$ cat src/rtl/sva_stim_pkg.sv
// Shared types for the SVA stimulus generator: FSM state encoding and the
// default-width command record queued in the generator FIFO.
package sva_stim_pkg;

    localparam int SEQ_GAP_W = 8;
    localparam int SEQ_REP_W = 8;

    typedef enum logic [1:0] {
        G_IDLE = 2'd0,
        G_GAP  = 2'd1,
        G_HIT  = 2'd2
    } gen_state_t;

    typedef struct packed {
        logic [SEQ_GAP_W-1:0] gap;
        logic [SEQ_REP_W-1:0] rep;
    } seq_cmd_t;

endpackage

$ cat src/rtl/sva_cmd_fifo.sv
// Show-ahead synchronous command FIFO; the head entry is visible on rd_data
// whenever empty is low so the generator can pop and load in one cycle.
module sva_cmd_fifo
    import sva_stim_pkg::*;
#(
    parameter int  DEPTH  = 4,
    parameter type item_t = seq_cmd_t
) (
    input  logic  gclk,
    input  logic  grst,
    input  logic  push,
    input  logic  pop,
    input  item_t wr_data,
    output item_t rd_data,
    output logic  full,
    output logic  empty
);

    localparam int AW = $clog2(DEPTH);

    item_t       mem [DEPTH];
    logic [AW:0] wr_ptr;
    logic [AW:0] rd_ptr;

    // Extra pointer bit distinguishes full from empty when the indices match.
    assign empty = (wr_ptr == rd_ptr);
    assign full  = (wr_ptr[AW] != rd_ptr[AW]) && (wr_ptr[AW-1:0] == rd_ptr[AW-1:0]);

    always_ff @(posedge gclk or posedge grst) begin
        if (grst) begin
            wr_ptr <= '0;
            rd_ptr <= '0;
        end else begin
            if (push && !full) begin
                wr_ptr <= wr_ptr + (AW+1)'(1);
            end
            if (pop && !empty) begin
                rd_ptr <= rd_ptr + (AW+1)'(1);
            end
        end
    end

    always_ff @(posedge gclk) begin
        if (push && !full) begin
            mem[wr_ptr[AW-1:0]] <= wr_data;
        end
    end

    assign rd_data = mem[rd_ptr[AW-1:0]];

endmodule

$ cat src/rtl/sva_seq_gen.sv
// Stimulus generator for the SVA property checkers: plays "!a for gap cycles,
// then a" patterns and predicts when and how many checker threads succeed.
//
// state  | meaning
// G_IDLE | nothing executing; pop the FIFO head when one is queued
// G_GAP  | driving a=0, gap_ctr counts the remaining gap cycles
// G_HIT  | driving a=1 for one cycle; repeat, chain next command, or idle
module sva_seq_gen
    import sva_stim_pkg::*;
#(
    parameter int GAP_WIDTH   = 8,
    parameter int REP_WIDTH   = 8,
    parameter int FIFO_DEPTH  = 4,
    parameter int EXP_LATENCY = 1,
    parameter int CNT_WIDTH   = 16
) (
    input  logic                 gclk,
    input  logic                 grst,
    input  logic                 cmd_valid,
    output logic                 cmd_ready,
    input  logic [GAP_WIDTH-1:0] cmd_gap,
    input  logic [REP_WIDTH-1:0] cmd_rep,
    output logic                 a,
    output logic                 busy,
    output logic                 exp_succ,
    output logic [GAP_WIDTH:0]   exp_count,
    output logic [CNT_WIDTH-1:0] seq_cnt
);

    typedef struct packed {
        logic [GAP_WIDTH-1:0] gap;
        logic [REP_WIDTH-1:0] rep;
    } cmd_t;

    cmd_t                 wr_cmd;
    cmd_t                 head;
    logic                 full;
    logic                 empty;
    logic                 pop;

    gen_state_t           state_q;
    gen_state_t           state_d;
    logic [GAP_WIDTH-1:0] gap_ctr;
    logic [GAP_WIDTH-1:0] gap_ctr_d;
    logic [REP_WIDTH-1:0] rep_ctr;
    logic [REP_WIDTH-1:0] rep_ctr_d;
    logic [GAP_WIDTH-1:0] cur_gap;
    logic [GAP_WIDTH-1:0] cur_gap_d;

    logic                 hit;
    logic [GAP_WIDTH:0]   hit_count;

    assign wr_cmd    = '{gap: cmd_gap, rep: cmd_rep};
    assign cmd_ready = !full;

    sva_cmd_fifo #(
        .DEPTH  (FIFO_DEPTH),
        .item_t (cmd_t)
    ) u_fifo (
        .gclk    (gclk),
        .grst    (grst),
        .push    (cmd_valid),
        .pop     (pop),
        .wr_data (wr_cmd),
        .rd_data (head),
        .full    (full),
        .empty   (empty)
    );

    function automatic gen_state_t entry_state(input logic [GAP_WIDTH-1:0] g,
                                               input logic [REP_WIDTH-1:0] r);
        if (r == '0) begin
            return G_IDLE;
        end else if (g == '0) begin
            return G_HIT;
        end
        return G_GAP;
    endfunction

    always_comb begin
        state_d   = state_q;
        gap_ctr_d = gap_ctr;
        rep_ctr_d = rep_ctr;
        cur_gap_d = cur_gap;
        pop       = 1'b0;
        case (state_q)
            G_IDLE: begin
                if (!empty) begin
                    pop       = 1'b1;
                    cur_gap_d = head.gap;
                    gap_ctr_d = head.gap;
                    rep_ctr_d = head.rep;
                    state_d   = entry_state(head.gap, head.rep);
                end
            end
            G_GAP: begin
                if (gap_ctr == GAP_WIDTH'(1)) begin
                    state_d = G_HIT;
                end else begin
                    gap_ctr_d = gap_ctr - GAP_WIDTH'(1);
                end
            end
            G_HIT: begin
                if (rep_ctr != REP_WIDTH'(1)) begin
                    rep_ctr_d = rep_ctr - REP_WIDTH'(1);
                    if (cur_gap != '0) begin
                        gap_ctr_d = cur_gap;
                        state_d   = G_GAP;
                    end
                end else if (!empty) begin
                    // Chain straight into the next command without an idle bubble.
                    pop       = 1'b1;
                    cur_gap_d = head.gap;
                    gap_ctr_d = head.gap;
                    rep_ctr_d = head.rep;
                    state_d   = entry_state(head.gap, head.rep);
                end else begin
                    state_d = G_IDLE;
                end
            end
            default: begin
                state_d = G_IDLE;
            end
        endcase
    end

    always_ff @(posedge gclk or posedge grst) begin
        if (grst) begin
            state_q <= G_IDLE;
            gap_ctr <= '0;
            rep_ctr <= '0;
            cur_gap <= '0;
            a       <= 1'b0;
            seq_cnt <= '0;
        end else begin
            state_q <= state_d;
            gap_ctr <= gap_ctr_d;
            rep_ctr <= rep_ctr_d;
            cur_gap <= cur_gap_d;
            a       <= (state_d == G_HIT);
            if (hit) begin
                seq_cnt <= seq_cnt + CNT_WIDTH'(1);
            end
        end
    end

    assign busy      = (state_q != G_IDLE) || !empty;
    assign hit       = (state_q == G_HIT);
    assign hit_count = {1'b0, cur_gap} + (GAP_WIDTH+1)'(1);

    generate
        if (EXP_LATENCY == 0) begin : g_exp_comb
            assign exp_succ  = hit;
            assign exp_count = hit ? hit_count : '0;
        end else begin : g_exp_pipe
            logic [EXP_LATENCY-1:0] vld_pipe;
            logic [GAP_WIDTH:0]     cnt_pipe [EXP_LATENCY];

            always_ff @(posedge gclk or posedge grst) begin
                if (grst) begin
                    vld_pipe <= '0;
                    for (int i = 0; i < EXP_LATENCY; i++) begin
                        cnt_pipe[i] <= '0;
                    end
                end else begin
                    vld_pipe[0] <= hit;
                    cnt_pipe[0] <= hit ? hit_count : '0;
                    for (int i = 1; i < EXP_LATENCY; i++) begin
                        vld_pipe[i] <= vld_pipe[i-1];
                        cnt_pipe[i] <= cnt_pipe[i-1];
                    end
                end
            end

            assign exp_succ  = vld_pipe[EXP_LATENCY-1];
            assign exp_count = cnt_pipe[EXP_LATENCY-1];
        end
    endgenerate

endmodule

$ cat config.mk
export PLATFORM = asap7
export DESIGN_NAME = sva_seq_gen
export DESIGN_NICKNAME = d
export VERILOG_FILES = /design/src/rtl/sva_stim_pkg.sv /design/src/rtl/sva_cmd_fifo.sv /design/src/rtl/sva_seq_gen.sv
export SDC_FILE = /design/constraint.sdc
export NUM_CORES = 1
export LEC_CHECK = 0
export BUFFER_PORTS_ARGS = -buffer_cell BUFx2_ASAP7_75t_R
export CAP_MARGIN = 10
export CORE_AREA = 1 1 15.1 15.3
export CORNER = BC
export DETAILED_ROUTE_END_ITERATION = 8
export DIE_AREA = 0 0 16.1 16.3
export PLACE_DENSITY = 0.72
export SETUP_SLACK_MARGIN = 50.0
export SLEW_MARGIN = 40
export SYNTH_ARGS = -nofsm -noshare
export SYNTH_HDL_FRONTEND = slang
export SYNTH_SLANG_ARGS = --single-unit
$ cat constraint.sdc
# times in ps, capacitances in fF
create_clock -name gclk -period 215 [get_ports gclk]
set_clock_uncertainty 5 [all_clocks]
set_input_delay 32.25 -clock gclk [delete_from_list [all_inputs] [get_ports gclk]]
set_output_delay 32.25 -clock gclk [all_outputs]
set_load 2 [all_outputs]
---- After elaboration in Yosys (flattened, before gate mapping) ----
Memory sizes are Yosys's and may differ from the RTL's.
Cells that the tools add are included.
storage, ports and cells
  RAM bits ................................ 64
  logic and storage cells ................. 76
  register bits ........................... 59
  memories ................................ 1
  output and inout bits ................... 29
  input bits .............................. 19
operators by class
  muxes and demuxes ....................... 33
  reductions and logical operators ........ 15
  add/sub/neg operators ................... 6
  equality and inequality tests ........... 11
memory list
  name        words  width  rd ports  clocked after memory_dff  write ports  RTL line            RTL
  u_fifo.mem  4      16     1         0                         1            sva_cmd_fifo.sv:21  item_t mem [DEPTH];
operator list
  kind                                                                   count
  8-bit 2-to-1 mux                                                       8
  8-bit one-hot mux with 2 select lines                                  2
  8-bit one-hot mux with 3 select lines                                  1
  2-bit 2-to-1 mux                                                       9
  16-bit by 1-bit adder with 16-bit output, second input constant        1
  8-bit zero test                                                        2
  8-bit by 1-bit subtractor with 8-bit output, second input constant     2
  1-bit 2-to-1 mux                                                       10
  8-bit by 1-bit adder with 9-bit output, second input constant          1
  9-bit 2-to-1 mux                                                       1
  8-bit by 1-bit equality test with 1-bit output, second input constant  1
  8-bit by 1-bit != test with 1-bit output, second input constant        1
  8-bit nonzero test                                                     1
  3-bit by 1-bit adder with 3-bit output, second input constant          2
  2-bit one-hot mux with 3 select lines                                  1
  2-bit equality test, second input constant                             2
  2-bit != test, second input constant                                   2
  2-bit nonzero test                                                     2
  3-bit equality test                                                    1
  1-bit logical AND                                                      3
  3-bit by 2-bit != test with 1-bit output, second input constant        1
  3-bit AND reduction                                                    1
  3-bit nonzero test                                                     1
  2-bit by 1-bit equality test with 1-bit output, second input constant  1
  7 further kinds                                                        8

---- Logic depth before layout (Yosys ltp) ----
Gate-level depths: netlist of run 1.
An unclocked memory read counts as a cell.
  word-level depth ........................ 12
  mapped depth ............................ 8
  mapped depth without buffers ............ 6

---- Modules after synthesis ----
From an unflattened synthesis of run 1, not the netlist that was laid out.
unflattened totals
  cell total of the unflattened synthesis .. 699
  area, all modules ....................... 92.962 µm²
modules (own cells, without submodules)
  module        instances  seq. area each (µm²)  area each (µm²)  cells an instance
  sva_cmd_fifo  1          20.937                49.499           394
  sva_seq_gen   1          19.712                43.463           305

---- Least setup slack after synthesis of run 1 ----
No wires, ideal clock.
  path type ............................... register to register
  from .................................... reg seq_cnt[0]
  to ...................................... reg seq_cnt[15]
  slack ................................... -32.9 ps
  arrival time ............................ 227.6 ps
  stages on the path, launching flop included .. 7
  clock period less this slack ............ 247.9 ps
  buffers on the path ..................... 0
  library setup time ...................... 15.3 ps
  required time ........................... 194.7 ps
  cells stage by stage .................... DFFASRHQNx1 > OR2x2 > OR5x1 > OR5x2 > OR5x1 > OR3x1 > XNOR2x1
on the way
  longest elaborated chain between the ends .. 1
RTL lines
  what                                      RTL line            RTL
  start, declared                           sva_seq_gen.sv:27   output logic [CNT_WIDTH-1:0] seq_cnt
  start signal, assigned                    sva_seq_gen.sv:142  seq_cnt <= seq_cnt + CNT_WIDTH'(1);
  16-bit by 1-bit adder with 16-bit output  sva_seq_gen.sv:142
Every way passes these cells.
A chain may end at the register's enable or synchronous reset.

---- Worst setup path after layout of run 1 ----
  from .................................... reg u_fifo.rd_ptr[1]
  to ...................................... reg state_q[0]
on the way
  longest elaborated chain between the ends .. 11
  elaborated cells between the ends (all ways) .. 17
  those cells by class .................... eq/ne: 1; mux: 13; reduce/logical: 2; memory: 1
RTL lines
  what                                     RTL line            RTL
  start, declared                          sva_cmd_fifo.sv:23  logic [AW:0] rd_ptr;
  start signal, assigned                   sva_cmd_fifo.sv:38  rd_ptr <= rd_ptr + (AW+1)'(1);
  memory 4 x 16 bit                        --
  8-bit zero test                          sva_seq_gen.sv:74   end else if (g == '0) begin
  1-bit 2-to-1 mux                         sva_seq_gen.sv:74
  1-bit 2-to-1 mux                         sva_seq_gen.sv:72   if (r == '0) begin
  1-bit 2-to-1 mux                         sva_seq_gen.sv:110  end else if (!empty) begin
  1-bit 2-to-1 mux                         sva_seq_gen.sv:104  if (rep_ctr != REP_WIDTH'(1)) begin
  1-bit 2-to-1 mux                         sva_seq_gen.sv:86   case (state_q)
  2-bit 2-to-1 mux                         sva_seq_gen.sv:77   return G_GAP;
  2-bit 2-to-1 mux                         sva_seq_gen.sv:110
  2-bit 2-to-1 mux                         sva_seq_gen.sv:104
  2-bit one-hot mux with 3 select lines *  sva_seq_gen.sv:86
  named net state_d[0]                     sva_seq_gen.sv:42   gen_state_t state_d;
  end signal, assigned                     sva_seq_gen.sv:136  state_q <= state_d;
  end, declared                            sva_seq_gen.sv:41   gen_state_t state_q;
The timed path passes the listed nets; every way through them passes the cells marked *. The select of a mux whose other input is x is not followed.

==> reports/metrics.cfg, run 1 <==
[outcome]
outcome = finished, violations left
violations = setup timing

[critical_path]
r2r_slack_ps = -24
cp-start-kind = flop
rr_worst_depth = 9
cp_data_required_time_ps = 265
cp-end-kind = flop
critical_path_class = reg2reg
cp_max_fo = 9
cp_data_arrival_time_ps = 290

[sta]
tns_ps = -576
fin_ws_ps = -24.4
rsz0062_at_grt = true
finalMaxSlewViolations = 0
fmax_mhz = 4180
worst_pin_slew_ps = 106
period_share = 1.11
fin_crit_ps = 239
final-setup-viol-count = 47
finalHoldViolations = 0
slew_headroom = 0.669

[power_and_ir_drop]
clockPowerShare = 0.256
combPwrFrac = 0.367
vdd_drop_max_v = 0.00863
power.internal_uw = 2620
swShare = 0.314
p_seq_frac = 0.376
p_sw_uw = 1200
cellLeakagePower_uw = 0.0890
power_density_nw_per_um2 = 30800

[drt]
drtPass1Iterations = 4
ant_nets = 0
m3WireLength_um = 958
route.detailed.drc = 0
route.m4.wl_um = 164
wl_m2_um = 673
drtIter0Drc = 149
vias = 6658
highest_layer = M5
avgRoutedWirePerCell_um = 1.77
wl_um = 1830
via_per_inst = 6.41

[logic_synthesis]
synth-compound-area-share = 0.187
synth_area_per_cell_um2 = 0.135
synth_cell_type_count = 36
synthArstFlopShare = 0.475
seq_area_frac_synth = 0.461
ys_ff_latch = 122
postSynthCellCount = 652
synth-xor-area-share = 0.0529
netlist_top_cells_area = DFFASRHQNx1 (25%), DFFHQNx1 (21%), AO21x1 (8.5%)
synthSimpleGateAreaFrac = 0.228
synth_area_um2 = 88.2
yosysTopAreaCell = DFFASRHQNx1
ys.warnings.count = 1
synthAdderAreaFrac = 0
synth_top_cell_area_share = 0.249
synth_comb_area_leader = simple AND/OR/NAND/NOR gates
synthFlopType = DFFHQNx1

[place]
io_buffers = 47
place_ws_ps = -10.3
gp_congestion = 0.596
place_hpwl_um = 1310

[hold_path]
holdPathStages = 4
hold_path.class = in2reg

[floorplanning]
coreArea_um2 = 197
rows = 52
die_area_um2 = 262
die_h_um = 16.3
initial_core_util = 0.447
ios = 48
die_w_um = 16.1

[grt]
grt_pass1_vias = 6340
grt-ovfl-total = 0
grt_pass1_wl_um = 2950
grt_max_degree = 28
grt_usage = 0.0862

[clocking]
cts_root_buffer = BUFx4
cts_tree = done
clock_latency_ps = 62
cts-buffers-inserted = 17
htree_levels = 4
clockBufferDepth = 2
clk_pin_slew_ps = 11
clock-sinks = 122

[cells_and_area]
layout-drive-gt1-share = 0.465
area_growth_pct = 40.4
fin_nets = 943
n_antenna_cell = 0

[job]
max-cap-violations = 0

[through the flow]
step | power (µW) | hold slack (ps) | cell area, µm² | utilization | cells
after floorplan | 2550 | 30.2 | 95.9 | - | 709
after global placement | 2700 | 37.2 | 106 | 0.537 | 902
after detailed placement | 2730 | 37.6 | 106 | 0.537 | 902
after CTS | 3810 | 4.35 | 121 | 0.614 | 1019
after global routing | 3930 | 3.67 | 124 | 0.628 | 1039
final | 3820 | 4.57 | 124 | 0.628 | 1039
[final timing paths]
kind / start / endpoint
max: u_fifo.rd_ptr[1] / state_q[0]
min: cmd_rep[5] / u_fifo.mem[3][5]
max reg2reg: u_fifo.rd_ptr[1] / state_q[0]
min reg2reg: u_fifo.mem[3][14] / u_fifo.mem[3][14]
max in group asynchronous: grst / gap_ctr[1]
min in group asynchronous: grst / u_fifo.wr_ptr[0]
[layer usage]
metal	vias to the layer above	global-route usage
M6	0	0
M4	54	0.0261
M5	0	0.0202
M1	2655	-
M3	371	0.187
M2	3578	0.185
M7	-	0
[area by class of cell]
type,instances,area (µm²)
fill,917,73.3
clock buffer,25,4.75
tie,58,2.54
inverter,91,4.20
timing repair buffer,226,22.8
multi-input combinational,408,45.4
tap,104,3.03
sequential,122,40.6
clock inverter,5,0.394
[cell usage after synthesis, types with 2 or more instances]
cell and n:
BUFx3 2, DFFHQNx1 64, OR3x1 22, OAI21x1 4, OR4x1 6, AND3x1 17, OA211x2 28, NAND3x1 3
OR5x1 5, BUFx2 27, AOI21x1 2, AO22x1 3, AOI22x1 2, NOR2x1 79, AND2x2 13, AO222x2 8
XNOR2x2 23, OR2x2 19, NAND2x1 43, AO221x1 3, OR3x4 2, XOR2x2 5, INVx1 90, AO21x1 86
AO32x1 7, DFFASRHQNx1 58, AND4x1 7, OA21x2 16
[flip-flops by register name, summed over array words and instances (netlist names)]
register       count
gap_ctr            8
u_fifo.wr_ptr      3
state_q            1
exp_count          9
cur_gap            8
u_fifo.mem        64
rep_ctr            8
a                  1
exp_succ           1
u_fifo.rd_ptr      3
seq_cnt           16
[worst max-delay path: stages, from the launching register on]
cell and delay [ps]:
DFFASRHQNx1 42, BUFx6f 15, BUFx6f 15, BUFx12f 18, NAND2x1 6, OA211x2 27, OR4x1 27, OR5x1 35
AND3x1 15, AO221x1 22
[power groups by stage]
stage               registers [µW]  clock network (µW)  logic (µW)
floorplan                     1450                   0        1100
global placement              1460                   0        1250
detailed placement            1460                   0        1270
CTS                           1440                 984        1390
global route                  1450                1010        1460
finish                        1440                 979        1400
[placed cells by master (no fill, tap or decap), drive strengths merged]
master,n
OR5,6
DFFHQN,64
AO222,8
BUF,251
NOR2,79
AO32,7
AO221,3
AND2,13
AO21,86
NAND3,3
XNOR2,24
NAND2,43
DFFASRHQN,58
OA21,16
XOR2,5
OAI21,4
AND5,1
AND4,7
OR2,20
OA211,28
NOR3,1
AND3,17
AO22,3
OR4,6
AOI21,2
INV,96
TIEHI,58
OR3,24
AOI22,2
[cells by family after synthesis]
group | Yosys count
other cells | 1
simple gates | 220
buf+inv | 121
flops | 122
xor+xnor | 29
compound gates | 159
[what timing repair did]
item,4_1_cts,5_1_grt
endpoints found under the setup margin,135,139
resized for setup,74,23
setup buffers,47,19
hold buffers,35,0
pin swaps,24,32
gates cloned,5,1
endpoints found under the hold margin,79,0
Note: power is estimated with default switching activity, not from simulation.
==> run 2, diff against run 1 <==
--- a/config.mk
+++ b/config.mk
@@ -11,6 +11,7 @@
 export CORNER = BC
 export DETAILED_ROUTE_END_ITERATION = 8
 export DIE_AREA = 0 0 16.1 16.3
+export MAX_ROUTING_LAYER = M5
 export PLACE_DENSITY = 0.72
 export SETUP_SLACK_MARGIN = 50.0
 export SLEW_MARGIN = 40
==> constraint.sdc (replaced) <==
# times in ps, capacitances in fF
create_clock -name gclk -period 210 [get_ports gclk]
set_clock_uncertainty 5 [all_clocks]
set_input_delay 31.5 -clock gclk [delete_from_list [all_inputs] [get_ports gclk]]
set_output_delay 31.5 -clock gclk [all_outputs]
set_load 2 [all_outputs]
==> run 2 against run 1 <==
Critical endpoint unchanged. Highest routed layer unchanged. Total power increased by 12%. Sequential cell count unchanged. Largest power group unchanged. Cell count increased by 0.48%. The run still ends with setup timing unresolved. Die area unchanged. Largest cell class unchanged. First-iteration DRC count decreased by 2.7%. Sequential power about the same.
==> reports/metrics.cfg, run 2 (synthesized netlist as in run 1, its figures left out) <==
[cells_and_area]
largest_reg_flops = 64  ; unchanged
final_cells = 1044  ; was 1039
n_antenna_cell = 0  ; unchanged
stdcell_area_um2 = 125  ; was 124 µm²
area_growth_pct = 42.4  ; was 40.4%
fin_nets = 946  ; was 943
layout-drive-gt1-share = 0.466  ; was 0.465
final_cell_mix = BUFx3 (138), INVx1 (84), AO21x1 (84)  ; was BUFx3 (118), INVx1 (84), AO21x1 (83)
final_common_cell = BUFx3  ; unchanged

[drt]
route.detailed.drc = 0  ; unchanged
via_per_inst = 6.32  ; was 6.41
drtIter0Drc = 145  ; was 149
ant_nets = 0  ; unchanged
wl_um = 1830  ; about the same
avgRoutedWirePerCell_um = 1.75  ; was 1.77 µm
vias = 6603  ; was 6658
drtPass1Iterations = 4  ; unchanged

[clocking]
cts-buffers-inserted = 17  ; unchanged
cts_tree = done  ; unchanged
clock-sinks = 122  ; unchanged
clk_pin_slew_ps = 12  ; was 11 ps
htree_levels = 4  ; unchanged
clock_latency_ps = 62  ; about the same
cts_root_buffer = BUFx4  ; unchanged
clockBufferDepth = 2  ; unchanged

[floorplanning]
coreArea_um2 = 197  ; unchanged
die_w_um = 16.1  ; unchanged
initial_core_util = 0.447  ; unchanged
ios = 48  ; unchanged
rows = 52  ; unchanged
die_h_um = 16.3  ; unchanged
die_area_um2 = 262  ; unchanged

[power_and_ir_drop]
power_uw = 4290  ; was 3820 µW
cellLeakagePower_uw = 0.0900  ; was 0.0890 µW
vdd_drop_max_v = 0.00972  ; was 0.00863 V
power_density_nw_per_um2 = 34200  ; was 30800 nW/µm²

[critical_path]
crit_start = u_fifo.rd_ptr[1]  ; unchanged
r2r-end = state_q[0]  ; unchanged
critical_path_class = reg2reg  ; unchanged
cp_data_required_time_ps = 260  ; was 265 ps
cpMostUsedCell = BUFx6f  ; unchanged
cp_data_arrival_time_ps = 294  ; was 290 ps
cp-end-kind = flop  ; unchanged
worst_path_max_delay_cell = DFFASRHQNx1  ; unchanged
r2r_slack_ps = -34  ; was -24 ps
crit_family = simple AND/OR/NAND/NOR gates  ; unchanged
crit_chain = BUFx6f, BUFx6f, BUFx12f, NAND2x1, OA211x2, OR4x1, OR5x1, AND3x1, AO221x1  ; unchanged
cp_num_buf_inv = 3  ; unchanged
worstSetupEndpoint = state_q[0]  ; unchanged
cp_num_cells = 9  ; unchanged
cp_max_fo = 23  ; was 9
slowest_delay_ps = 42  ; about the same
cp-start-kind = flop  ; unchanged
regToRegStartpoint = u_fifo.rd_ptr[1]  ; unchanged
rr_worst_depth = 9  ; unchanged

[sta]
fin_crit_ps = 244  ; was 239 ps
tns_ps = -905  ; was -576 ps
period_share = 1.16  ; was 1.11
fmax_mhz = 4100  ; was 4180 MHz
finalHoldViolations = 0  ; unchanged
slew_headroom = 0.536  ; was 0.669
fin_ws_ps = -34.0  ; was -24.4 ps
final-setup-viol-count = 99  ; was 47
worst_pin_slew_ps = 148  ; was 106 ps
rsz0062_at_grt = true  ; unchanged
finalMaxSlewViolations = 0  ; unchanged

[place]
dp.cells = 915  ; was 902
place_hpwl_um = 1320  ; was 1310 µm
gp_congestion = 0.607  ; was 0.596
placed_area_um2 = 107  ; was 106 µm²
io_buffers = 47  ; unchanged
place_ws_ps = -18.0  ; was -10.3 ps

[hold_path]
hold_path.class = in2reg  ; unchanged

[grt]
grt_pass1_wl_um = 2950  ; about the same
grt-ovfl-total = 0  ; unchanged
grt_pass1_vias = 6290  ; was 6340
grt_usage = 0.113  ; was 0.0862
grt_max_degree = 59  ; was 28

[outcome]
outcome = finished, violations left  ; unchanged
violations = setup timing  ; unchanged

[job]
max-cap-violations = 0  ; unchanged

## run 2: cell count changes in the layout (fill, tap and decap cells not counted), moves of 2 or more
cell	previous run	this run
BUFx3	118	138
BUFx2	60	53
BUFx4f	6	3
BUFx6f	38	26
AND2x4	6	4
BUFx24	1	7
## run 2: worst reg2reg max path, stage by stage, from the launching register on
cell and delay, ps:
DFFASRHQNx1 42, BUFx6f 15, BUFx6f 15, BUFx12f 19
NAND2x1 13, OA211x2 27, OR4x1 31, OR5x1 33
AND3x1 15, AO221x1 23
## run 2: power breakdown
part	leakage (µW)	internal, µW	switching (µW)
combinational	0.0664	852	607
clock	0.00713	953	409
sequential	0.0165	1220	254
total	0.0900	3020	1270
## run 2: layout make-up
type | instances | area (µm²)
multi-input cells | 408 | 45.2
repair buffers | 229 | 22.6
clock inverters | 6 | 0.539
well taps | 104 | 3.03
flip-flops and latches | 122 | 40.6
fillers | 901 | 71.6
tie cells | 58 | 2.54
inverters | 91 | 4.16
clock buffers | 26 | 6.78
## run 2: metal layers
layer,wire length [µm],track usage,up-vias
M1,-,-,2662
M2,685,0.180,3614
M3,987,0.192,287
M4,116,0.0237,40
M5,38,0.0222,0
M6,0,-,0
M7,0,-,-
## run 2: timing repair
action	CTS	global route
pin swaps	25	15
gates cloned	2	0
endpoints found under the hold margin	65	1
hold buffers	33	1
setup buffers	41	20
gates resized for setup	63	16
setup endpoints to repair	138	145
## run 2: stage by stage
stage,hold slack (ps),utilization
2_1_floorplan,29.5,-
3_3_place_gp,37.5,0.543
3_5_place_dp,38.8,0.543
4_1_cts,2.85,0.625
5_1_grt,2.79,0.637
6_report,4.58,0.637
## run 2: worst min path at each step
stage                      from           endpoint  cells past startpoint
finish               cmd_rep[1]   u_fifo.mem[3][1]                      4
global route         cmd_gap[7]  u_fifo.mem[3][15]                      4
CTS                        grst   u_fifo.wr_ptr[0]                      3
detailed placement  seq_cnt[15]        seq_cnt[15]                      2
global placement    seq_cnt[15]        seq_cnt[15]                      2
floorplan            cmd_gap[6]  u_fifo.mem[1][14]                      1
==> run 3, diff against run 2 <==
--- a/config.mk
+++ b/config.mk
@@ -12,8 +12,7 @@
 export DETAILED_ROUTE_END_ITERATION = 8
 export DIE_AREA = 0 0 16.1 16.3
 export MAX_ROUTING_LAYER = M5
-export PLACE_DENSITY = 0.72
-export SETUP_SLACK_MARGIN = 50.0
+export PLACE_DENSITY = 0.66
 export SLEW_MARGIN = 40
 export SYNTH_ARGS = -nofsm -noshare
 export SYNTH_HDL_FRONTEND = slang
==> run 3 against run 2 <==
The flow finishes with violations (hold timing, setup timing). Sequential power decreased by 3%. Design area decreased by 8.7%. Clock power decreased by 31%. Utilization decreased by 5.5 points. Via count decreased by 3.6%. Combinational power decreased by 10%. Critical path depth decreased by 3. Setup slack improved by 3.6 ps. Sequential cell count unchanged. Cell count decreased by 4.6%. Non-clock buffer count decreased by 47.
==> reports/metrics.cfg, run 3 (synthesized netlist as in run 1, its figures left out) <==
[place]
gp_congestion = 0.642  ; was 0.607
io_buffers = 47  ; unchanged
dp.cells = 906  ; was 915
placed_area_um2 = 103  ; was 107 µm²
place_hpwl_um = 1250  ; was 1320 µm

[outcome]
violations = hold timing, setup timing  ; was setup timing
outcome = finished, violations left  ; unchanged

[critical_path]
r2r-end = u_fifo.mem[3][7]  ; was state_q[0]
cp_data_required_time_ps = 174  ; was 260 ps
rr_worst_depth = 10  ; was 9
cp_max_fo = 2  ; was 23
crit_family = flip-flops  ; was simple AND/OR/NAND/NOR gates
cp_data_arrival_time_ps = 204  ; was 294 ps
slowest_delay_ps = 43  ; was 42 ps
crit_chain = BUFx3, XNOR2x2, AND3x4, AND3x1, INVx1, BUFx3  ; was BUFx6f, BUFx6f, BUFx12f, NAND2x1, OA211x2, OR4x1, OR5x1, AND3x1, AO221x1
r2r_slack_ps = -24  ; was -34 ps
worst_path_max_delay_cell = DFFASRHQNx1  ; unchanged
cp-end-kind = primary output  ; was flop
critical_path_class = reg2out  ; was reg2reg
regToRegStartpoint = u_fifo.rd_ptr[1]  ; unchanged
cp-start-kind = flop  ; unchanged
cp_num_buf_inv = 3  ; unchanged
cpMostUsedCell = BUFx3  ; was BUFx6f

[sta]
rsz0062_at_grt = true  ; unchanged
finalMaxSlewViolations = 0  ; unchanged
worst_pin_slew_ps = 82.2  ; was 148 ps
fmax_mhz = 4160  ; was 4100 MHz
finalHoldViolations = 4  ; was 0
slew_headroom = 0.743  ; was 0.536
fin_hold_ws_ps = -1.25  ; was 4.58 ps
final-setup-viol-count = 100  ; was 99
fin_crit_ps = 240  ; was 244 ps
fin_ws_ps = -30.5  ; was -34.0 ps
period_share = 1.15  ; was 1.16

[floorplanning]
initial_core_util = 0.447  ; unchanged
die_w_um = 16.1  ; unchanged
coreArea_um2 = 197  ; unchanged
ios = 48  ; unchanged
die_h_um = 16.3  ; unchanged
die_area_um2 = 262  ; unchanged
rows = 52  ; unchanged

[cells_and_area]
final_cell_mix = INVx1 (89), BUFx2 (86), AO21x1 (84)  ; was BUFx3 (138), INVx1 (84), AO21x1 (84)
largest_reg_flops = 64  ; unchanged
n_antenna_cell = 0  ; unchanged
seq_area_um2 = 40.6  ; unchanged
multi_input_area_um2 = 42.6  ; was 45.2 µm²
area_growth_pct = 30.0  ; was 42.4%
layout-drive-gt1-share = 0.383  ; was 0.466
fillers = 1009  ; was 901
stdcell_area_um2 = 115  ; was 125 µm²
final_cells = 996  ; was 1044
final_common_cell = INVx1  ; was BUFx3
fin_nets = 899  ; was 946

[clocking]
cts-buffers-inserted = 17  ; unchanged
cts_root_buffer = BUFx4  ; unchanged
cts_tree = done  ; unchanged
clock_latency_ps = 61  ; was 62 ps
clock-sinks = 122  ; unchanged
htree_levels = 4  ; unchanged
clockBufferDepth = 2  ; unchanged
clk_pin_slew_ps = 11  ; was 12 ps

[power_and_ir_drop]
power_uw = 3670  ; was 4290 µW
vdd_drop_max_v = 0.00912  ; was 0.00972 V
cellLeakagePower_uw = 0.0760  ; was 0.0900 µW
power_density_nw_per_um2 = 32000  ; was 34200 nW/µm²

[drt]
drtIter0Drc = 137  ; was 145
avgRoutedWirePerCell_um = 1.74  ; was 1.75 µm
drtPass1Iterations = 4  ; unchanged
highest_layer = M5  ; unchanged
wl_um = 1730  ; was 1830 µm
wl_m2_um = 704  ; was 685 µm
ant_nets = 0  ; unchanged
route.m4.wl_um = 117  ; was 116 µm
via_per_inst = 6.39  ; was 6.32
m3WireLength_um = 866  ; was 987 µm
vias = 6363  ; was 6603
route.detailed.drc = 0  ; unchanged

[hold_path]
hold_path.class = in2async  ; was in2reg

[grt]
grt_usage = 0.106  ; was 0.113
grt-ovfl-total = 0  ; unchanged
grt_pass1_vias = 5923  ; was 6290
grt_pass1_wl_um = 2790  ; was 2950 µm
grt_max_degree = 59  ; unchanged

[job]
max-cap-violations = 0  ; unchanged

[run 3: cell count changes in the layout (fill, tap and decap cells not counted), sizes merged]
cell / delta
BUF: -49
INV: +1
[run 3: metal layers]
| metal | global-route usage | up-vias |
|---|---|---|
| M7 | - | - |
| M6 | - | 0 |
| M5 | 0.0241 | 0 |
| M4 | 0.0203 | 39 |
| M3 | 0.168 | 295 |
| M2 | 0.182 | 3463 |
| M1 | - | 2566 |
[run 3: timing repair]
item / 4_1_cts / 5_1_grt
setup buffers: 10 / 6
hold buffers: 34 / 0
endpoints found under the hold margin: 123 / 0
gates cloned: 8 / 3
setup endpoints to repair: 98 / 102
pin swaps: 13 / 13
resized for setup: 30 / 6
[run 3: worst max path at each step]
stage / start / cells past startpoint / to
finish: u_fifo.rd_ptr[0] / 6 / busy
global route: u_fifo.rd_ptr[0] / 6 / busy
CTS: u_fifo.rd_ptr[0] / 6 / busy
detailed placement: u_fifo.rd_ptr[1] / 7 / state_q[0]
global placement: u_fifo.rd_ptr[1] / 7 / state_q[0]
floorplan: state_q[0] / 7 / seq_cnt[15]
[run 3: report_power, final]
part           leakage (µW)  total [µW]  switching [µW]  internal, µW
registers            0.0165        1420             199          1220
clock network       0.00441         944             362           583
logic                0.0551        1310             568           744
[run 3: cell type report]
cell class,count,area share
multi-input combinational,408,0.372
sequential,122,0.355
timing repair buffer,182,0.147
clock buffer,24,0.0382
inverter,91,0.0354
tap,104,0.0265
tie,58,0.0221
clock inverter,7,0.00445
[run 3: worst reg2reg max path, stage delays in order (launching register included)]
cell and delay, ps:
DFFASRHQNx1 43, BUFx3 17, XNOR2x2 27, BUFx3 18, NAND3x2 16, BUFx6f 15, AND3x4 23, AND2x4 21
BUFx6f 21, NOR2x1 9, AO21x1 17
[run 3: stage by stage]
step	TNS, ps	utilization	setup WS, ps	hold WS [ps]
6_report	-1675	0.582	-30.5	-1.25
5_1_grt	-1994	0.582	-36.2	0.0614
4_1_cts	-990	0.577	-36.8	1.91
3_5_place_dp	-821	0.525	-18.6	37.3
3_3_place_gp	-579	0.525	-16.8	36.9
2_1_floorplan	-113	-	-29.5	30.1
